**src/rtl/posit_to_float_arb.sv**
```systemverilog
// posit_to_float_arb: round-robin arbiter sharing one two-stage posit-to-float pipeline
// Optional per-requester accept and stall counters: define POSIT_TO_FLOAT_ARB_STATS_EN.

// posit_to_fir: decode a posit into sign, special flags, scale and left-aligned fraction
module posit_to_fir #(
   parameter int N  = 16,
   parameter int ES = 1,
   parameter int SW = $clog2(N) + ES + 2
) (
   input  logic                 [N-1:0]    p,
   output logic                            sign,
   output logic                            zero,
   output logic                            nar,
   output logic signed          [SW-1:0]   scale,
   output logic                 [N-2-ES:0] frac
);
   localparam int RW = $clog2(N) + 1;
   logic [N-2:0] body, rem;
   logic [RW-1:0] run;
   logic stop;
   logic signed [SW-1:0] k;
   // regime run length, exponent and fraction extraction on the magnitude
   always_comb begin
      body = p[N-1] ? -p[N-2:0] : p[N-2:0];
      run = '0;
      stop = 1'b0;
      for (int i = N-2; i >= 0; i--)
         if (!stop && body[i] == body[N-2]) run = run + 1'b1;
         else stop = 1'b1;
      k = body[N-2] ? SW'(run) - SW'(1) : -SW'(run);
      rem = body << (run + 1'b1);
      scale = (k <<< ES) + SW'(rem[N-2 -: ES]);
   end
   assign frac = rem[N-2-ES:0];
   assign sign = p[N-1];
   assign zero = p == '0;
   assign nar  = p == {1'b1, {(N-1){1'b0}}};
endmodule

// fir_to_float: pack sign/scale/fraction into IEEE bits, round-to-nearest-even, flush underflow
module fir_to_float #(
   parameter int N     = 16,
   parameter int ES    = 1,
   parameter int FSIZE = 32,
   parameter int SW    = $clog2(N) + ES + 2
) (
   input  logic                        sign,
   input  logic                        zero,
   input  logic                        nar,
   input  logic signed [SW-1:0]        scale,
   input  logic        [N-2-ES:0]      frac,
   output logic        [FSIZE-1:0]     f
);
   localparam int EW   = FSIZE == 16 ? 5 : FSIZE == 32 ? 8 : 11;
   localparam int MW   = FSIZE - 1 - EW;
   localparam int BIAS = 2**(EW-1) - 1;
   localparam int EMAX = 2**EW - 1;
   localparam int XW   = N - 1 - ES + MW + 2;
   localparam int EBW  = SW + EW + 2;
   logic [XW-1:0] x;
   logic [MW-1:0] mant, m;
   logic rup, carry;
   logic signed [EBW-1:0] be;
   // mantissa rounding, exponent biasing and special-case selection
   always_comb begin
      x = {frac, {(MW+2){1'b0}}};
      mant = x[XW-1 -: MW];
      rup = x[XW-1-MW] & ((|x[XW-2-MW:0]) | mant[0]);
      {carry, m} = {1'b0, mant} + (MW+1)'(rup);
      be = EBW'(scale) + EBW'(BIAS) + EBW'(carry);
      f = nar ? {1'b0, {EW{1'b1}}, 1'b1, {(MW-1){1'b0}}} :
          zero ? '0 :
          int'(be) >= EMAX ? {sign, {EW{1'b1}}, {MW{1'b0}}} :
          int'(be) <= 0 ? {sign, {(FSIZE-1){1'b0}}} :
          {sign, be[EW-1:0], m};
   end
endmodule

// posit_to_float: combinational posit to IEEE float conversion
module posit_to_float #(
   parameter int N     = 16,
   parameter int ES    = 1,
   parameter int FSIZE = 32
) (
   input  logic [N-1:0]     posit,
   output logic [FSIZE-1:0] f
);
   localparam int SW = $clog2(N) + ES + 2;
   logic sign, zero, nar;
   logic signed [SW-1:0] scale;
   logic [N-2-ES:0] frac;
   posit_to_fir #(.N(N), .ES(ES), .SW(SW)) u_fir (
      .p(posit), .sign(sign), .zero(zero), .nar(nar), .scale(scale), .frac(frac)
   );
   fir_to_float #(.N(N), .ES(ES), .FSIZE(FSIZE), .SW(SW)) u_flt (
      .sign(sign), .zero(zero), .nar(nar), .scale(scale), .frac(frac), .f(f)
   );
endmodule

// posit_to_float_arb: arbitration, handshakes and the A/B pipeline registers
module posit_to_float_arb #(
   parameter int N       = 16,
   parameter int ES      = 1,
   parameter int FSIZE   = 32,
   parameter int NUM_REQ = 2,
   parameter int IDW     = $clog2(NUM_REQ)
) (
   input  logic                   clk,
   input  logic                   rst_n,
   input  logic [NUM_REQ-1:0]     req_valid,
   input  logic [NUM_REQ*N-1:0]   req_posit,
   output logic [NUM_REQ-1:0]     req_ready,
   output logic                   rsp_valid,
   output logic [FSIZE-1:0]       rsp_float,
   output logic [IDW-1:0]         rsp_id,
   input  logic                   rsp_ready,
   output logic                   busy
`ifdef POSIT_TO_FLOAT_ARB_STATS_EN
   ,
   output logic [NUM_REQ*16-1:0]  stat_accept,
   output logic [15:0]            stat_stall
`endif
);
   logic valid_a, valid_b, pop, b_free, a_free, any, accept;
   logic [N-1:0] posit_a;
   logic [IDW-1:0] id_a, id_b, ptr, grant, nxt;
   logic [FSIZE-1:0] float_b, conv;
   logic [NUM_REQ-1:0] rot;
   logic [IDW:0] off, sum;

   assign pop    = valid_b & rsp_ready;
   assign b_free = ~valid_b | pop;
   assign a_free = ~valid_a | b_free;

   // rotate requests so ptr sits at bit 0, pick the lowest set bit, rotate back
   always_comb begin
      rot = NUM_REQ'({req_valid, req_valid} >> ptr);
      off = '0;
      any = 1'b0;
      for (int j = NUM_REQ-1; j >= 0; j--)
         if (rot[j]) begin
            off = (IDW+1)'(j);
            any = 1'b1;
         end
      sum = {1'b0, ptr} + off;
      grant = sum >= (IDW+1)'(NUM_REQ) ? IDW'(sum - (IDW+1)'(NUM_REQ)) : IDW'(sum);
      nxt = grant == IDW'(NUM_REQ-1) ? '0 : grant + 1'b1;
      req_ready = (any & rst_n & a_free) ? NUM_REQ'(1) << grant : '0;
   end

   assign accept = |(req_valid & req_ready);

   posit_to_float #(.N(N), .ES(ES), .FSIZE(FSIZE)) u_conv (.posit(posit_a), .f(conv));

   // pipeline advance: B pops/refills from A, A refills from the granted requester
   always_ff @(posedge clk or negedge rst_n) begin
      if (!rst_n) begin
         valid_a <= 1'b0;
         valid_b <= 1'b0;
         posit_a <= '0;
         id_a    <= '0;
         id_b    <= '0;
         float_b <= '0;
         ptr     <= '0;
      end else begin
         if (b_free) begin
            valid_b <= valid_a;
            if (valid_a) begin
               float_b <= conv;
               id_b    <= id_a;
            end
         end
         if (a_free) begin
            valid_a <= accept;
            if (accept) begin
               posit_a <= req_posit[grant*N +: N];
               id_a    <= grant;
               ptr     <= nxt;
            end
         end
      end
   end

   assign rsp_valid = valid_b;
   assign rsp_float = float_b;
   assign rsp_id    = id_b;
   assign busy      = valid_a | valid_b;

`ifdef POSIT_TO_FLOAT_ARB_STATS_EN
   logic [15:0] acc_cnt [NUM_REQ];
   logic [15:0] stall_cnt;
   // saturating per-requester accept counters and output stall counter
   always_ff @(posedge clk or negedge rst_n) begin
      if (!rst_n) begin
         for (int i = 0; i < NUM_REQ; i++) acc_cnt[i] <= '0;
         stall_cnt <= '0;
      end else begin
         for (int i = 0; i < NUM_REQ; i++)
            if (accept && grant == IDW'(i) && acc_cnt[i] != 16'hFFFF) acc_cnt[i] <= acc_cnt[i] + 1'b1;
         if (valid_b && !rsp_ready && stall_cnt != 16'hFFFF) stall_cnt <= stall_cnt + 1'b1;
      end
   end
   for (genvar g = 0; g < NUM_REQ; g++) begin : g_stat
      assign stat_accept[g*16 +: 16] = acc_cnt[g];
   end
   assign stat_stall = stall_cnt;
`endif
endmodule

```
**config.mk**
```make
export PLATFORM = asap7
export DESIGN_NAME = posit_to_float_arb
export DESIGN_NICKNAME = d
export VERILOG_FILES = /design/src/rtl/posit_to_float_arb.sv
export SDC_FILE = /design/constraint.sdc
export NUM_CORES = 1
export LEC_CHECK = 0
export BUFFER_PORTS_ARGS = -buffer_cell BUFx3_ASAP7_75t_R
export CAP_MARGIN = 20
export CELL_PAD_IN_SITES_DETAIL_PLACEMENT = 0
export CELL_PAD_IN_SITES_GLOBAL_PLACEMENT = 2
export CORE_UTILIZATION = 38
export CORNER = TC
export CTS_BUF_LIST = BUFx16f_ASAP7_75t_R
export CTS_CLUSTER_SIZE = 20
export DETAILED_ROUTE_END_ITERATION = 6
export PLACE_DENSITY = 0.91
export RECOVER_POWER = 100
export SYNTH_ARGS = -nofsm -noshare
export SYNTH_HDL_FRONTEND = slang
export SYNTH_SLANG_ARGS = --single-unit
```
**constraint.sdc**
```tcl
# times in ps, capacitances in fF
create_clock -name clk -period 865 [get_ports clk]
set_input_delay 216.25 -clock clk [delete_from_list [all_inputs] [get_ports clk]]
set_output_delay 216.25 -clock clk [all_outputs]
set_load 2 [all_outputs]
```
**asap7_excerpts/config.mk**
```make
# Excerpt of asap7/config.mk
# The design's config.mk overrides what is set with ?=.
export DONT_USE_CELLS          = *x1p*_ASAP7* *xp*_ASAP7*
export DONT_USE_CELLS          += SDF* ICG*
export PLACE_DENSITY ?= 0.60
export MIN_ROUTING_LAYER       ?= M2
export MIN_CLK_ROUTING_LAYER   ?= M4
export MAX_ROUTING_LAYER       ?= M7
```
**asap7_excerpts/tech.lef**
```lef
# Excerpt of asap7/lef/asap7_tech_1x_201209.lef
LAYER M2
  TYPE ROUTING ;
  DIRECTION HORIZONTAL ;
  WIDTH 0.018 ;
  PITCH 0.045 0.036 ;
END M2
LAYER M3
  TYPE ROUTING ;
  DIRECTION VERTICAL ;
  PITCH 0.036 ;
  WIDTH 0.018 ;
END M3
LAYER M4
  TYPE ROUTING ;
  DIRECTION HORIZONTAL ;
  PITCH 0.048 ;
  WIDTH 0.024 ;
END M4
LAYER M5
  TYPE ROUTING ;
  DIRECTION VERTICAL ;
  PITCH 0.048 ;
  WIDTH 0.024 ;
END M5
LAYER M6
  TYPE ROUTING ;
  DIRECTION HORIZONTAL ;
  PITCH 0.064 ;
  WIDTH 0.032 ;
END M6
LAYER M7
  TYPE ROUTING ;
  DIRECTION VERTICAL ;
  PITCH 0.064 ;
  WIDTH 0.032 ;
  TYPE ROUTING ;
  DIRECTION VERTICAL ;
END M7
# Excerpt of asap7/lef/asap7sc7p5t_28_R_1x_220121a.lef
SITE asap7sc7p5t
  CLASS CORE ;
  SIZE 0.054 BY 0.270 ;
END asap7sc7p5t
```
**asap7_excerpts/setRC.tcl**
```tcl
# Excerpt of asap7/setRC.tcl
# Resistance in kohm and capacitance in fF, per um of wire. Final timing uses extracted values instead.
set_layer_rc -layer M2 -resistance 4.62311E-02 -capacitance 1.84542E-01
set_layer_rc -layer M3 -resistance 3.63251E-02 -capacitance 1.53955E-01
set_layer_rc -layer M4 -resistance 2.03083E-02 -capacitance 1.89434E-01
set_layer_rc -layer M5 -resistance 1.93005E-02 -capacitance 1.71593E-01
set_layer_rc -layer M6 -resistance 1.18619E-02 -capacitance 1.76146E-01
set_layer_rc -layer M7 -resistance 1.25311E-02 -capacitance 1.47030E-01
set_wire_rc -signal -resistance 3.23151E-02 -capacitance 1.73323E-01
set_wire_rc -clock -resistance 5.13971E-02 -capacitance 1.44549E-01
```
**asap7_excerpts/cells.lib**
```liberty
/* Parts of the Liberty data used for synthesis and timing (excerpt, values as in the source).
   Cells: for some kinds of gate, the type with the most instances after synthesis of run 1. It also
   covers part of the worst setup path after layout of run 1. Some of that path's arcs have their
   delay table, in full. Where several tables fit an arc's edges, the slowest sets its delay; tables
   that set no delay on this path are left out. Further tables are examples, with their first few
   index points only. Units and nominal conditions, the same in each file, are given once. Other
   cells, attributes and tables are omitted. */
/* asap7/lib/NLDM/asap7sc7p5t_AO_RVT_TT_nldm_211120.lib.gz */
library (asap7sc7p5t_AO_RVT_TT_nldm_211120) {
  delay_model : table_lookup;
  capacitive_load_unit (1,ff);
  leakage_power_unit : "1pW";
  time_unit : "1ps";
  voltage_unit : "1V";
  nom_temperature : 25;
  nom_voltage : 0.7;
  operating_conditions (PVT_0P7V_25C) {
    process : 1;
    temperature : 25;
    voltage : 0.7;
  }
  power_lut_template (power_template_7x7_x1) {
    variable_1 : input_transition_time;
    variable_2 : total_output_net_capacitance;
  }
  cell (AO21x1_ASAP7_75t_R) {
    area : 0.08748;
    leakage_power () {
      value : 121.333;
    }
    pin (Y) {
      direction : output;
      function : "(A1 * A2) + (B)";
      internal_power () {
        related_pin : "B";
        when : "(!A1 * !A2)";
        rise_power (power_template_7x7_x1) {
          index_1 ("5, 10, 20");
          index_2 ("0.72, 1.44, 2.88");
          values ( \
            "0.101072, 0.105126, 0.108445", \
            "0.096912, 0.100737, 0.104178", \
            "0.092836, 0.0960597, 0.100402" \
          );
        }
      }
    }
    pin (A1) {
      direction : input;
      capacitance : 0.556025;
    }
    pin (A2) {
      direction : input;
      capacitance : 0.57002;
    }
    pin (B) {
      direction : input;
      capacitance : 0.570737;
    }
  }
}
/* asap7/lib/NLDM/asap7sc7p5t_INVBUF_RVT_TT_nldm_220122.lib.gz */
library (asap7sc7p5t_INVBUF_RVT_TT_nldm_211120) {
  cell (BUFx2_ASAP7_75t_R) {
    area : 0.0729;
    leakage_power () {
      value : 136.426;
    }
    pin (Y) {
      direction : output;
      function : "A";
    }
    pin (A) {
      direction : input;
      capacitance : 0.534279;
    }
  }
}
/* asap7/lib/NLDM/asap7sc7p5t_SEQ_RVT_TT_nldm_220123.lib */
library (asap7sc7p5t_SEQ_RVT_TT_nldm_220123) {
  power_lut_template (passive_power_template_7x1) {
    variable_1 : input_transition_time;
  }
  cell (DFFASRHQNx1_ASAP7_75t_R) {
    area : 0.37908;
    leakage_power () {
      value : 288.555;
    }
    pin (QN) {
      direction : output;
      function : "IQN";
    }
    pin (CLK) {
      direction : input;
      capacitance : 0.462899;
      internal_power () {
        when : "(!D * !RESETN * !SETN * !QN)";
        rise_power (passive_power_template_7x1) {
          index_1 ("5, 10, 20");
          values ( \
            "0.267014, 0.264108, 0.259228" \
          );
        }
      }
    }
    pin (D) {
      direction : input;
      capacitance : 0.561679;
    }
    pin (RESETN) {
      direction : input;
      capacitance : 0.73979;
    }
    pin (SETN) {
      direction : input;
      capacitance : 1.07945;
    }
    ff (IQN,IQNN) {
      clear : "!SETN";
      clocked_on : "CLK";
      next_state : "!D";
      preset : "!RESETN";
    }
  }
}
/* asap7/lib/NLDM/asap7sc7p5t_SIMPLE_RVT_TT_nldm_211120.lib.gz */
library (asap7sc7p5t_SIMPLE_RVT_TT_nldm_211120) {
  lu_table_template (delay_template_7x7_x1) {
    variable_1 : input_net_transition;
    variable_2 : total_output_net_capacitance;
  }
  cell (AND3x1_ASAP7_75t_R) {
    area : 0.08748;
    pin (Y) {
      direction : output;
      function : "(A * B * C)";
      timing () {
        related_pin : "A";
        timing_sense : positive_unate;
        timing_type : combinational;
        cell_fall (delay_template_7x7_x1) {
          index_1 ("5, 10, 20, 40, 80, 160, 320");
          index_2 ("0.72, 1.44, 2.88, 5.76, 11.52, 23.04, 46.08");
          values ( \
            "13.8112, 16.4635, 21.3228, 30.7402, 49.4313, 86.7502, 161.356", \
            "15.6351, 18.288, 23.1611, 32.5894, 51.2921, 88.6078, 163.219", \
            "18.9512, 21.6271, 26.5199, 35.9318, 54.6413, 91.9571, 166.57", \
            "23.537, 26.3348, 31.3535, 40.8428, 59.5461, 96.8448, 171.485", \
            "29.7724, 32.7589, 37.8929, 47.4787, 66.1869, 103.551, 178.252", \
            "37.9195, 41.2183, 46.6015, 56.2347, 74.942, 112.38, 187.077", \
            "48.4817, 52.2812, 58.1497, 68.1006, 86.8403, 124.176, 199.018" \
          );
        }
      }
    }
    pin (A) {
      direction : input;
      capacitance : 0.589755;
    }
    pin (B) {
      direction : input;
      capacitance : 0.553015;
    }
    pin (C) {
      direction : input;
      capacitance : 0.55229;
    }
  }
  cell (OR2x2_ASAP7_75t_R) {
    area : 0.08748;
    pin (Y) {
      direction : output;
      function : "(A) + (B)";
      timing () {
        related_pin : "A";
        timing_sense : positive_unate;
        timing_type : combinational;
        cell_fall (delay_template_7x7_x1) {
          index_1 ("5, 10, 20, 40, 80, 160, 320");
          index_2 ("1.44, 2.88, 5.76, 11.52, 23.04, 46.08, 92.16");
          values ( \
            "23.2918, 26.7255, 32.4017, 42.4112, 61.4513, 99.0137, 173.956", \
            "24.6665, 28.09, 33.7801, 43.8243, 62.8844, 100.444, 175.38", \
            "27.2694, 30.695, 36.3814, 46.4346, 65.4767, 103.042, 177.969", \
            "31.9169, 35.3714, 41.1203, 51.1075, 70.1353, 107.706, 182.579", \
            "38.7276, 42.3863, 48.3044, 58.5858, 77.6791, 115.239, 190.132", \
            "48.0485, 51.9842, 58.2556, 68.774, 88.0652, 125.72, 200.74", \
            "60.8858, 65.2665, 72.0401, 82.9915, 102.564, 140.017, 214.952" \
          );
        }
      }
    }
    pin (A) {
      direction : input;
      capacitance : 0.506717;
    }
    pin (B) {
      direction : input;
      capacitance : 0.520764;
    }
  }
  cell (XNOR2x2_ASAP7_75t_R) {
    area : 0.16038;
    pin (Y) {
      direction : output;
      function : "(A * B) + (!A * !B)";
      timing () {
        related_pin : "A";
        timing_sense : negative_unate;
        timing_type : combinational;
        when : "!B";
        cell_fall (delay_template_7x7_x1) {
          index_1 ("5, 10, 20, 40, 80, 160, 320");
          index_2 ("1.44, 2.88, 5.76, 11.52, 23.04, 46.08, 92.16");
          values ( \
            "33.7579, 37.3899, 43.3129, 53.5728, 72.7378, 110.312, 185.249", \
            "35.4331, 39.0641, 44.9863, 55.2455, 74.4097, 111.992, 186.924", \
            "38.5392, 42.1549, 48.0828, 58.3498, 77.499, 115.112, 190.009", \
            "43.2003, 46.8208, 52.7563, 63.0091, 82.1655, 119.729, 194.633", \
            "49.7252, 53.332, 59.2533, 69.5114, 88.6644, 126.248, 201.152", \
            "58.8622, 62.4794, 68.371, 78.6378, 97.7908, 135.354, 210.265", \
            "71.2935, 74.9309, 80.8722, 91.1712, 110.349, 147.915, 223.079" \
          );
        }
      }
    }
    pin (A) {
      direction : input;
      capacitance : 0.972655;
    }
    pin (B) {
      direction : input;
      capacitance : 0.940348;
    }
  }
}
```
======== Use of the excerpt's cells after synthesis of run 1 ========
cells by type
  library cell      number  area (µm²)
  DFFASRHQNx1       41      15.542
  BUFx2             37      2.697
  AO21x1            36      3.149
  XNOR2x2           17      2.726
  AND3x1            14      1.225
  OR2x2             10      0.875
  other types (39)  299     32.747
  total             454     58.962

======== Slew, load and delay along the final worst setup path of run 1 ========
With extracted wires. A load is pins plus wire; the timer also models wire resistance, so a delay can differ from the table's value at that load.
start of the path
  kind .................................... flip-flop to flip-flop
  launch clock arrival .................... 40.7 ps
arcs
  library cell  arc        transitions   input wire delay (ps)  slew at the input (ps)  fanout  output load (fF)  cell delay (ps)
  DFFASRHQNx1   CLK -> QN  rise -> rise  0.0                    11.1                    12      9.88              97.9
  AND5x1        A -> Y     rise -> rise  0.7                    102.1                   9       8.52              85.7
  AND4x1        B -> Y     rise -> rise  1.2                    87.6                    5       4.19              60.0
  OR3x1         C -> Y     rise -> rise  0.4                    46.9                    9       7.61              52.0
  NAND2x2       B -> Y     rise -> fall  0.9                    73.2                    10      8.04              33.6
  OR5x1         A -> Y     fall -> fall  0.9                    44.3                    7       6.27              71.1
  AND3x1        A -> Y     fall -> fall  0.8                    56.1                    5       4.61              39.3
  OR3x1         C -> Y     fall -> fall  0.8                    36.6                    14      10.00             67.0
  AND4x2        A -> Y     fall -> fall  2.0                    78.5                    3       2.61              37.9
  OR2x2         A -> Y     fall -> fall  0.2                    15.1                    18      13.21             47.3
  AO32x1        A2 -> Y    fall -> fall  0.9                    53.0                    1       0.99              40.7
  AOI211x1      B -> Y     fall -> rise  0.1                    13.9                    9       8.77              61.7
  XNOR2x2       A -> Y     rise -> fall  0.7                    128.1                   1       1.16              54.5
  AOI22x1       B2 -> Y    fall -> rise  0.1                    13.5                    1       0.72              14.2
end of the path
  data arrival time ....................... 813.3 ps
  required time ........................... 882.9 ps
  slack ................................... 69.5 ps

==> metrics, run 1 <==
status=complete, no violations; WP data arrival=813 ps; Required @ worst endpoint=883 ps; endpoints failing setup=0; Hold Crit Endpoint=rsp_float[15]; wire per inst=2.10 um; number of core rows=45; setup slack, reg-to-reg=70 ps; WS Path Type=reg2reg; M3 WL=653 um; post-synthesis cell area=59.0 um2; DRT iter0 DRCs=143; Syn Area/Cell=0.130 um2; die width=14.5 um; CTS Sinks=41; Vias/cell=7.33; leakage=0.0442 uW; drt pass-1 iters=5; Design Area, Final=66.7 um2; DR DRC count=0; relative slew slack=0.344; Die H=14.5 um; synthesis-to-layout area growth=13.2%; Yosys reg bits=41; clk_skew=2.73 ps; fin crit share=0.920; setup bufs post-CTS=0; sequential area share after synthesis=0.264; crit path from=posit_a[0]; Worst Hold Depth=1; Min-Delay Path Class=reg2reg; worst r2r path cells=13; fmax=1260 MHz; n_diodes=0; total length of routed wires=1.30 mm; CTS tree=done; Synth area leaders=DFFASRHQNx1 26%, AO221x1 6.4%, AO21x1 5.3%, XNOR2x2 4.6%, BUFx2 4.6%; RSZ-0062 raised after global routing=no; Slew Limit Fails=0; CTS Root Cell=BUFx16f; Max-cap violations=0; die area=209 um2; M2 wire length=494 um; cts hold-fix bufs=0; Final Critical Period=795 ps; Max Fanout on Critical Path=18; routed length on M4=125 um; Final Hold Viols=0; Cell Pwr Density=7980 mW/mm2; I/O pin cnt=74; H-tree Lvls=2; total gr overflow=0; Ys Warns=1; Startpoint Class=register; leading area contributor after synthesis=DFFASRHQNx1; Clock Latency Late Sink=41 ps; Clk pin slew, worst setup/hold paths=11 ps; hold_sp=rsp_float[15]; fraction of layout cells with a size suffix above 1=0.321; Max VDD drop=1.77 mV; CP Capture Type=register; Overall Global Routing Usage=0.0755; number of routed nets with antenna violations=0; Longest Clk Path Bufs=2; DP Wirelength=1.04 mm; fin nets=565; cells after synthesis=454; Netlist cell types=45; vias in the first global route=4,166; port bufs=62; RePlAce Congestion=0.590; pin count of the biggest net entering global routing=42; initial core utilization=0.391; placed cell areas=65.5 um2; r2r endpoint=rsp_float[24]; first-pass GRT wire length=2.08 mm; CTS buffer count=5; Fin Setup TNS=0 ps; FF-to-FF Start=posit_a[0]; post_cts resized=0; share of the synthesized area in the top cell type=0.264; Worst Max-Slew Pin Slew=210 ps; DR vias=4,537; Core Region=151 um2
[flip-flops by register name (all words and copies together), names as in the netlist]
name / flops
rsp_float: 20
posit_a: 16
ptr: 1
id_a: 1
rsp_id: 1
rsp_valid: 1
valid_a: 1
[critical path: stages, from the launching register on]
cell and delay, ps:
DFFASRHQNx1 98, AND5x1 86, AND4x1 60, OR3x1 52, NAND2x2 34, OR5x1 71, AND3x1 39, OR3x1 67
AND4x2 38, OR2x2 47, AO32x1 41, AOI211x1 62, XNOR2x2 54, AOI22x1 14
[worst max-delay path by stage]
stage,end,slack (ps)
2_1_floorplan,rsp_float[24],228
3_3_place_gp,rsp_float[24],122
3_5_place_dp,rsp_float[24],110
4_1_cts,rsp_float[24],109
5_1_grt,rsp_float[24],41
6_report,rsp_float[24],70
[Yosys cell counts, drive strengths merged]
cell type  instances
OA21              18
OA31               1
AO211              2
AND2              16
AOI211             2
AOI21             12
AOI22              4
AO32               6
OR4                8
AND5               5
OR5                5
AO31               3
AO21              36
XOR2              10
AND4              15
OA211             13
XNOR2             17
NOR3               6
OA221              1
AO22               5
OA33               1
TIELO              1
OAI21             10
OA22               3
OR2               10
OR3               15
NOR2              26
AND3              15
AOI221             2
OAI22              8
TIEHI              1
NAND2             29
INV               33
BUF               47
AO221             27
DFFASRHQN         41
[cells by family after synthesis]
kind of cell | count (synthesis) | share of synthesized area
AND/OR/NAND/NOR | 150 | 0.248
buffers and inverters | 80 | 0.0895
other | 2 | 0.00148
XOR/XNOR | 27 | 0.0734
AO/OA/AOI/OAI | 154 | 0.324
flip-flops | 41 | 0.264
[per-stage QoR]
step	util	hold WS, ps	std cells	setup slack [ps]	total power (uW)
floorplan	-	54.8	504	228	428
global placement	0.434	57.1	611	122	473
detailed placement	0.434	57.5	611	110	475
CTS	0.446	57.3	619	109	540
global route	0.442	58.5	619	41.1	554
finish	0.442	56.2	619	69.5	532
[layout by cell type, fill, tap and decap left out, drive strengths merged, types with 16 or more instances in the layout]
cell       Yosys  layout
AND2          16      16
AO21          36      36
AO221         27      27
BUF           47      69
DFFASRHQN     41      41
INV           33      36
NAND2         29      29
NOR2          26      26
OA21          18      18
TIEHI          1      41
XNOR2         17      17
[layout make-up]
type / instances / area [um2]
clock inverters: 3 / 0.219
well taps: 90 / 2.62
flip-flops and latches: 41 / 15.5
clock buffers: 5 / 1.60
repair buffers: 64 / 5.18
tie cells: 52 / 2.27
multi-input cells: 331 / 37.8
fillers: 799 / 84.2
inverters: 33 / 1.44
[metal layers]
layer / track usage / vias up / part of all wire
M3: 0.153 / 275 / 0.50
M6: 0 / 0 / 0
M4: 0.0260 / 36 / 0.096
M1: - / 1757 / -
M2: 0.173 / 2469 / 0.38
M5: 0.0134 / 0 / 0.022
M7: 0 / - / 0
[report_power, final]
part,total (uW),internal (uW),switching [uW]
logic,370,177,192
clock network,64.5,41.3,23.3
registers,98.3,77.7,20.6
No activity file was read; power rests on OpenSTA's default activity.
==> run 2, diff against run 1 <==
==> constraint.sdc (replaced) <==
# times in ps, capacitances in fF
create_clock -name clk -period 865 [get_ports clk]
set_input_delay 173 -clock clk [delete_from_list [all_inputs] [get_ports clk]]
set_output_delay 173 -clock clk [all_outputs]
set_load 2 [all_outputs]
==> run 2 against run 1 <==
Worst hold slack got worse by 0.35 ps. Largest cell class unchanged. Clock power barely moved. Die area did not move. Combinational power barely moved. Setup slack improved by 3.3 ps. Fmax rose by 0.41%. Critical endpoint unchanged. Critical path type unchanged. Non-clock buffer count fell by 1. Cell count fell by 0.16%. Count of clock-buffer cells in the layout did not move. First-iteration DRC count fell by 9.8%. Global-route usage rose by 0.077 points. Via count fell by 0.44%.
==> metrics, run 2 (synthesis gave the netlist of run 1 again) <==
DP Wirelength=1.04 mm (-0.15%); fraction of layout cells with a size suffix above 1=0.320 (-0.00129); endpoints failing setup=0 (unchanged); Max VDD drop=1.83 mV (+3.5%); Core Region=151 um2 (unchanged); number of routed nets with antenna violations=0 (unchanged); Overall Global Routing Usage=0.0762 (+0.000766); Final Critical Period=792 ps (-3.25 ps); CTS tree=done; CTS Sinks=41 (unchanged); fin crit share=0.916 (-0.00376); DRT iter0 DRCs=129 (-9.8%); DR vias=4,517 (-0.44%); total length of routed wires=1.29 mm (-0.54%); setup bufs post-CTS=0 (unchanged); die width=14.5 um (unchanged); Longest Clk Path Bufs=2 (unchanged); vias in the first global route=4,218 (+1.2%); post_cts resized=0 (unchanged); cts hold-fix bufs=0 (unchanged); Max Fanout on Critical Path=18 (unchanged); CTS Root Cell=BUFx16f; Clk pin slew, worst setup/hold paths=11 ps (about the same); register area=15.5 um2 (unchanged); FF-to-FF Start=posit_a[0]; Slew Limit Fails=0 (unchanged); Startpoint Class=register; fillcell total=807 (+1.0%); multi-input logic area=37.8 um2 (unchanged); I/O pin cnt=74 (unchanged); Min-Delay Path Class=reg2reg; clk_skew=3.57 ps (+0.842 ps); crit path from=posit_a[0]; worst setup margin=72.8 ps (+3.25 ps); Worst Max-Slew Pin Slew=204 ps (-6.10 ps); RePlAce Congestion=0.588 (-0.39%); fmax=1260 MHz (+0.41%); CTS buffer count=5 (unchanged); port bufs=62 (unchanged); Clock Latency Late Sink=42 ps (about the same); first-pass GRT wire length=2.10 mm (+1.0%); fin nets=564 (-0.18%); most frequent cells in the layout=41 x DFFASRHQNx1, 41 x TIEHIx1, 36 x AO21x1; Final Power=532 uW (about the same); worst r2r path cells=13 (unchanged); Max-cap violations=0 (unchanged); CP Capture Type=register; WP data arrival=811 ps (-3 ps); drt pass-1 iters=4 (-1); hold_sp=rsp_float[15]; pin count of the biggest net entering global routing=43 (+2.4%); Worst Hold Depth=1 (unchanged); total gr overflow=0 (unchanged); wire per inst=2.09 um (-0.38%); initial core utilization=0.391 (unchanged); synthesis-to-layout area growth=13.1%; Die H=14.5 um (unchanged); WS Path Type=reg2reg; relative slew slack=0.363 (+0.0191); Final Hold Viols=0 (unchanged); n_diodes=0 (unchanged); die area=209 um2 (unchanged); leakage=0.0441 uW (-0.15%); max FFs per register=20 (unchanged); final hold slack=55.9 ps (-0.349 ps); number of core rows=45 (unchanged); pre-CTS setup slack=112 ps (+1.71 ps); Cells after DPL=610 (-0.16%); Vias/cell=7.31 (-0.28%); H-tree Lvls=2 (unchanged); Fin Setup TNS=0 ps (unchanged); DR DRC count=0 (unchanged); Required @ worst endpoint=884 ps (about the same); status=complete, no violations; Non-Filler Instances=618 (-0.16%); RSZ-0062 raised after global routing=no; Cell Pwr Density=7980 mW/mm2 (about the same)
[run 2: metal layers]
metal  up-vias  global-route usage  wire, um
M1        1755                   -         -
M7           -                   0         0
M3         280               0.153       643
M5           0              0.0165        35
M4          38              0.0304       125
M2        2444               0.171       489
M6           0                   0         0
[run 2: per-stage QoR]
stage,utilization,area (um2)
after floorplan,-,61.1
after global placement,0.434,65.4
after detailed placement,0.434,65.4
after CTS,0.446,67.3
after global routing,0.442,66.7
final,0.442,66.7
[run 2: final cells by class]
type | count | area share
multi-input cells | 331 | 0.568
flip-flops and latches | 41 | 0.233
repair buffers | 63 | 0.0766
well taps | 90 | 0.0394
tie cells | 52 | 0.0341
clock buffers | 5 | 0.0241
inverters | 33 | 0.0217
clock inverters | 3 | 0.00328
[run 2: final timing paths]
| path | end | slack, ps |
|---|---|---|
| max | rsp_float[24] | 73 |
| min | rsp_float[15] | 56 |
| max reg2reg | rsp_float[24] | 73 |
| min reg2reg | rsp_float[15] | 56 |
| max in group asynchronous | posit_a[6] | 655 |
| min in group asynchronous | rsp_float[17] | 158 |
[run 2: power breakdown]
part	total, uW	switching, uW	internal, uW
registers	98.1	20.4	77.7
logic	369	192	177
clock network	64.8	23.5	41.3
[run 2: critical path, cell delays in order (launching register included)]
cell,delay (ps)
DFFASRHQNx1,98
AND5x1,86
AND4x1,60
OR3x1,52
NAND2x2,33
OR5x1,71
AND3x1,39
OR3x1,68
AND4x2,38
OR2x2,46
AO32x1,40
AOI211x1,61
XNOR2x2,55
AOI22x1,14
==> run 3, diff against run 2 <==
Settings changed: ABC_AREA set to 1, CORE_UTILIZATION 38 to 37, PLACE_DENSITY 0.91 to unset, PLACE_DENSITY_LB_ADDON set to 0.1.
==> run 3 against run 2 <==
Clock skew fell by 0.58 ps. Cell count rose by 3.2%. Core utilization is essentially flat. Global-route usage is 0.35 points lower.
==> metrics, run 3 <==
Die H=14.4 um (-0.21%); status=complete, no violations; total length of routed wires=1.20 mm (-7.0%); max FFs per register=20 (unchanged); r2r endpoint=rsp_float[27]; drt pass-1 iters=4 (unchanged); endpoints failing setup=0 (unchanged); n_diodes=0 (unchanged); Clock Latency Late Sink=42 ps (about the same); Netlist cell types=35 (-22%); I/O pin cnt=74 (unchanged); WS Path Type=reg2reg; Final Critical Period=796 ps (+4.02 ps); Hold Crit Endpoint=rsp_float[18]; cells after synthesis=453 (-0.22%); post-synthesis cell area=57.1 um2 (-3.1%); relative slew slack=0.564 (+0.201); die width=14.4 um (-0.21%); port bufs=62 (unchanged); most common cell after layout, fill and taps aside=INVx1; Final Hold Viols=0 (unchanged); Clk pin slew, worst setup/hold paths=11 ps (about the same); fin crit share=0.921 (+0.00465); DR vias=3,932 (-13%); FF-to-FF Start=posit_a[0]; Overall Global Routing Usage=0.0727 (-0.00348); setup slack, reg-to-reg=69 ps (-4 ps); leading area contributor after synthesis=DFFASRHQNx1; CTS Sinks=41 (unchanged); DRT iter0 DRCs=57 (-56%); fmax=1260 MHz (-0.50%); Slew Limit Fails=0 (unchanged); post_cts resized=0 (unchanged); WP data arrival=818 ps (+7 ps); Core Region=150 um2 (-0.43%); Worst Max-Slew Pin Slew=140 ps (-64.2 ps); Worst Hold Depth=1 (unchanged); cts hold-fix bufs=0 (unchanged); number of routed nets with antenna violations=0 (unchanged); CTS tree=done; pin count of the biggest net entering global routing=26 (-40%); RePlAce Congestion=0.564 (-4.1%); Synth area leaders=DFFASRHQNx1 27%, XOR2x2 8.1%, NOR2x1 7.7%, NAND2x1 7.2%, AO21x1 5.4%; Most used DFF post-synth=DFFASRHQNx1; Ys Warns=1 (unchanged); placed cell areas=65.3 um2 (-0.27%); Vias/cell=6.16 (-16%); share of the synthesized area in the top cell type=0.272 (+0.00848); total gr overflow=0 (unchanged); CP Capture Type=register; most frequent cells in the layout=64 x INVx1, 50 x NOR2x1, 49 x NAND2x1; Fin Setup TNS=0 ps (unchanged); Longest Clk Path Bufs=2 (unchanged); Syn Area/Cell=0.126 um2 (-2.9%); die area=208 um2 (-0.43%); fillcell total=836 (+3.6%); Yosys reg bits=41 (unchanged); Compound-Gate Fraction of Synth Area=0.246 (-0.0776); wire per inst=1.89 um (-9.9%); Max Fanout on Critical Path=19 (+1); first-pass GRT wire length=1.93 mm (-8.2%); vias in the first global route=3,836 (-9.1%); largest family of logic cells by synthesized area=simple AND/OR/NAND/NOR gates; clk_skew=2.99 ps (-0.579 ps); DP Wirelength=1.03 mm (-1.1%); most common cell in the netlist=INVx1; Post-synth top cells=64 x INVx1, 50 x NOR2x1, 47 x NAND2x1, 41 x DFFASRHQNx1, 35 x AO21x1; Design Area, Final=66.4 um2 (-0.35%); H-tree Lvls=2 (unchanged); hold_sp=rsp_float[18]; fin nets=584 (+3.5%); Startpoint Class=register; synthesis-to-layout area growth=16.3%; setup bufs post-CTS=0 (unchanged); Max-cap violations=0 (unchanged); Async S/R FF share, synth=1.00 (unchanged); CTS Root Cell=BUFx16f; area share of and/or/nand/nor cells after synthesis=0.300 (+0.0514); fraction of layout cells with a size suffix above 1=0.270 (-0.0500); initial core utilization=0.380 (-0.0105); worst r2r path cells=21 (+8); RSZ-0062 raised after global routing=no; DR DRC count=0 (unchanged); Min-Delay Path Class=reg2reg; adder-cell share of the synthesized area=0.00230 (+0.00230); sequential area share after synthesis=0.272 (+0.00848); Required @ worst endpoint=887 ps (+3 ps); CTS buffer count=5 (unchanged); number of core rows=45 (unchanged); xor/xnor share of the synthesized area=0.0870 (+0.0136)
[run 3: changes by cell type after synthesis, moves of 15 or more]
cell and change:
INVx1 +31, NOR2x1 +24, NAND2x1 +20, XOR2x2 +19, BUFx2 -16, OAI21x1 +16
XNOR2x2 -15
[run 3: stage by stage]
step / utilization / setup slack [ps] / std cells / hold WS [ps]
5_1_grt: 0.442 / 32.7 / 638 / 59.0
3_5_place_dp: 0.434 / 95.0 / 630 / 57.7
3_3_place_gp: 0.434 / 114 / 630 / 57.5
4_1_cts: 0.447 / 100 / 638 / 57.9
6_report: 0.442 / 68.8 / 638 / 57.5
2_1_floorplan: - / 228 / 503 / 55.8
[run 3: worst max-delay path: stages, from the launching register on]
cell	delay (ps)
DFFASRHQNx1	76
NAND2x1	40
NOR2x2	25
AOI21x1	23
NOR2x1	26
XOR2x2	74
NOR2x1	33
NAND2x1	20
AOI21x1	24
NAND3x2	35
NOR2x1	34
AOI21x1	29
OAI21x1	44
NAND2x1	86
XOR2x2	57
NAND2x2	14
AOI21x1	20
OAI21x1	19
NAND2x1	24
INVx1	16
OR3x1	31
AOI21x1	12
[run 3: area by class of cell]
class / instances / area [um2] / area share
multi-input combinational: 316 / 36.0 / 0.542
tie: 52 / 2.27 / 0.0342
timing repair buffer: 63 / 5.09 / 0.0766
sequential: 41 / 15.5 / 0.234
clock inverter: 3 / 0.219 / 0.00329
inverter: 68 / 3.05 / 0.0459
clock buffer: 5 / 1.60 / 0.0241
tap: 90 / 2.62 / 0.0395
[run 3: worst max-delay path by stage]
stage | start | endpoint | cells after the start
floorplan | posit_a[2] | rsp_float[26] | 22
global placement | posit_a[0] | rsp_float[27] | 21
detailed placement | posit_a[0] | rsp_float[27] | 21
CTS | posit_a[2] | rsp_float[27] | 21
global route | posit_a[0] | rsp_float[27] | 21
finish | posit_a[0] | rsp_float[27] | 21
[run 3: logic make-up after synthesis]
family,count (synthesis)
flops,41
xor+xnor,31
fa+ha+maj,1
simple gates,161
compound gates,123
other cells,2
buf+inv,94
[run 3: metal layers]
layer / wire length (um) / global-route usage
M7: 0 / 0
M6: 0 / 0
M5: 27 / 0.0169
M4: 71 / 0.0251
M3: 634 / 0.155
M2: 471 / 0.155
Power of run 3 is left out: the tool's default activity adds up to more than one toggle a clock period on the data nets, which glitch-free logic cannot reach.
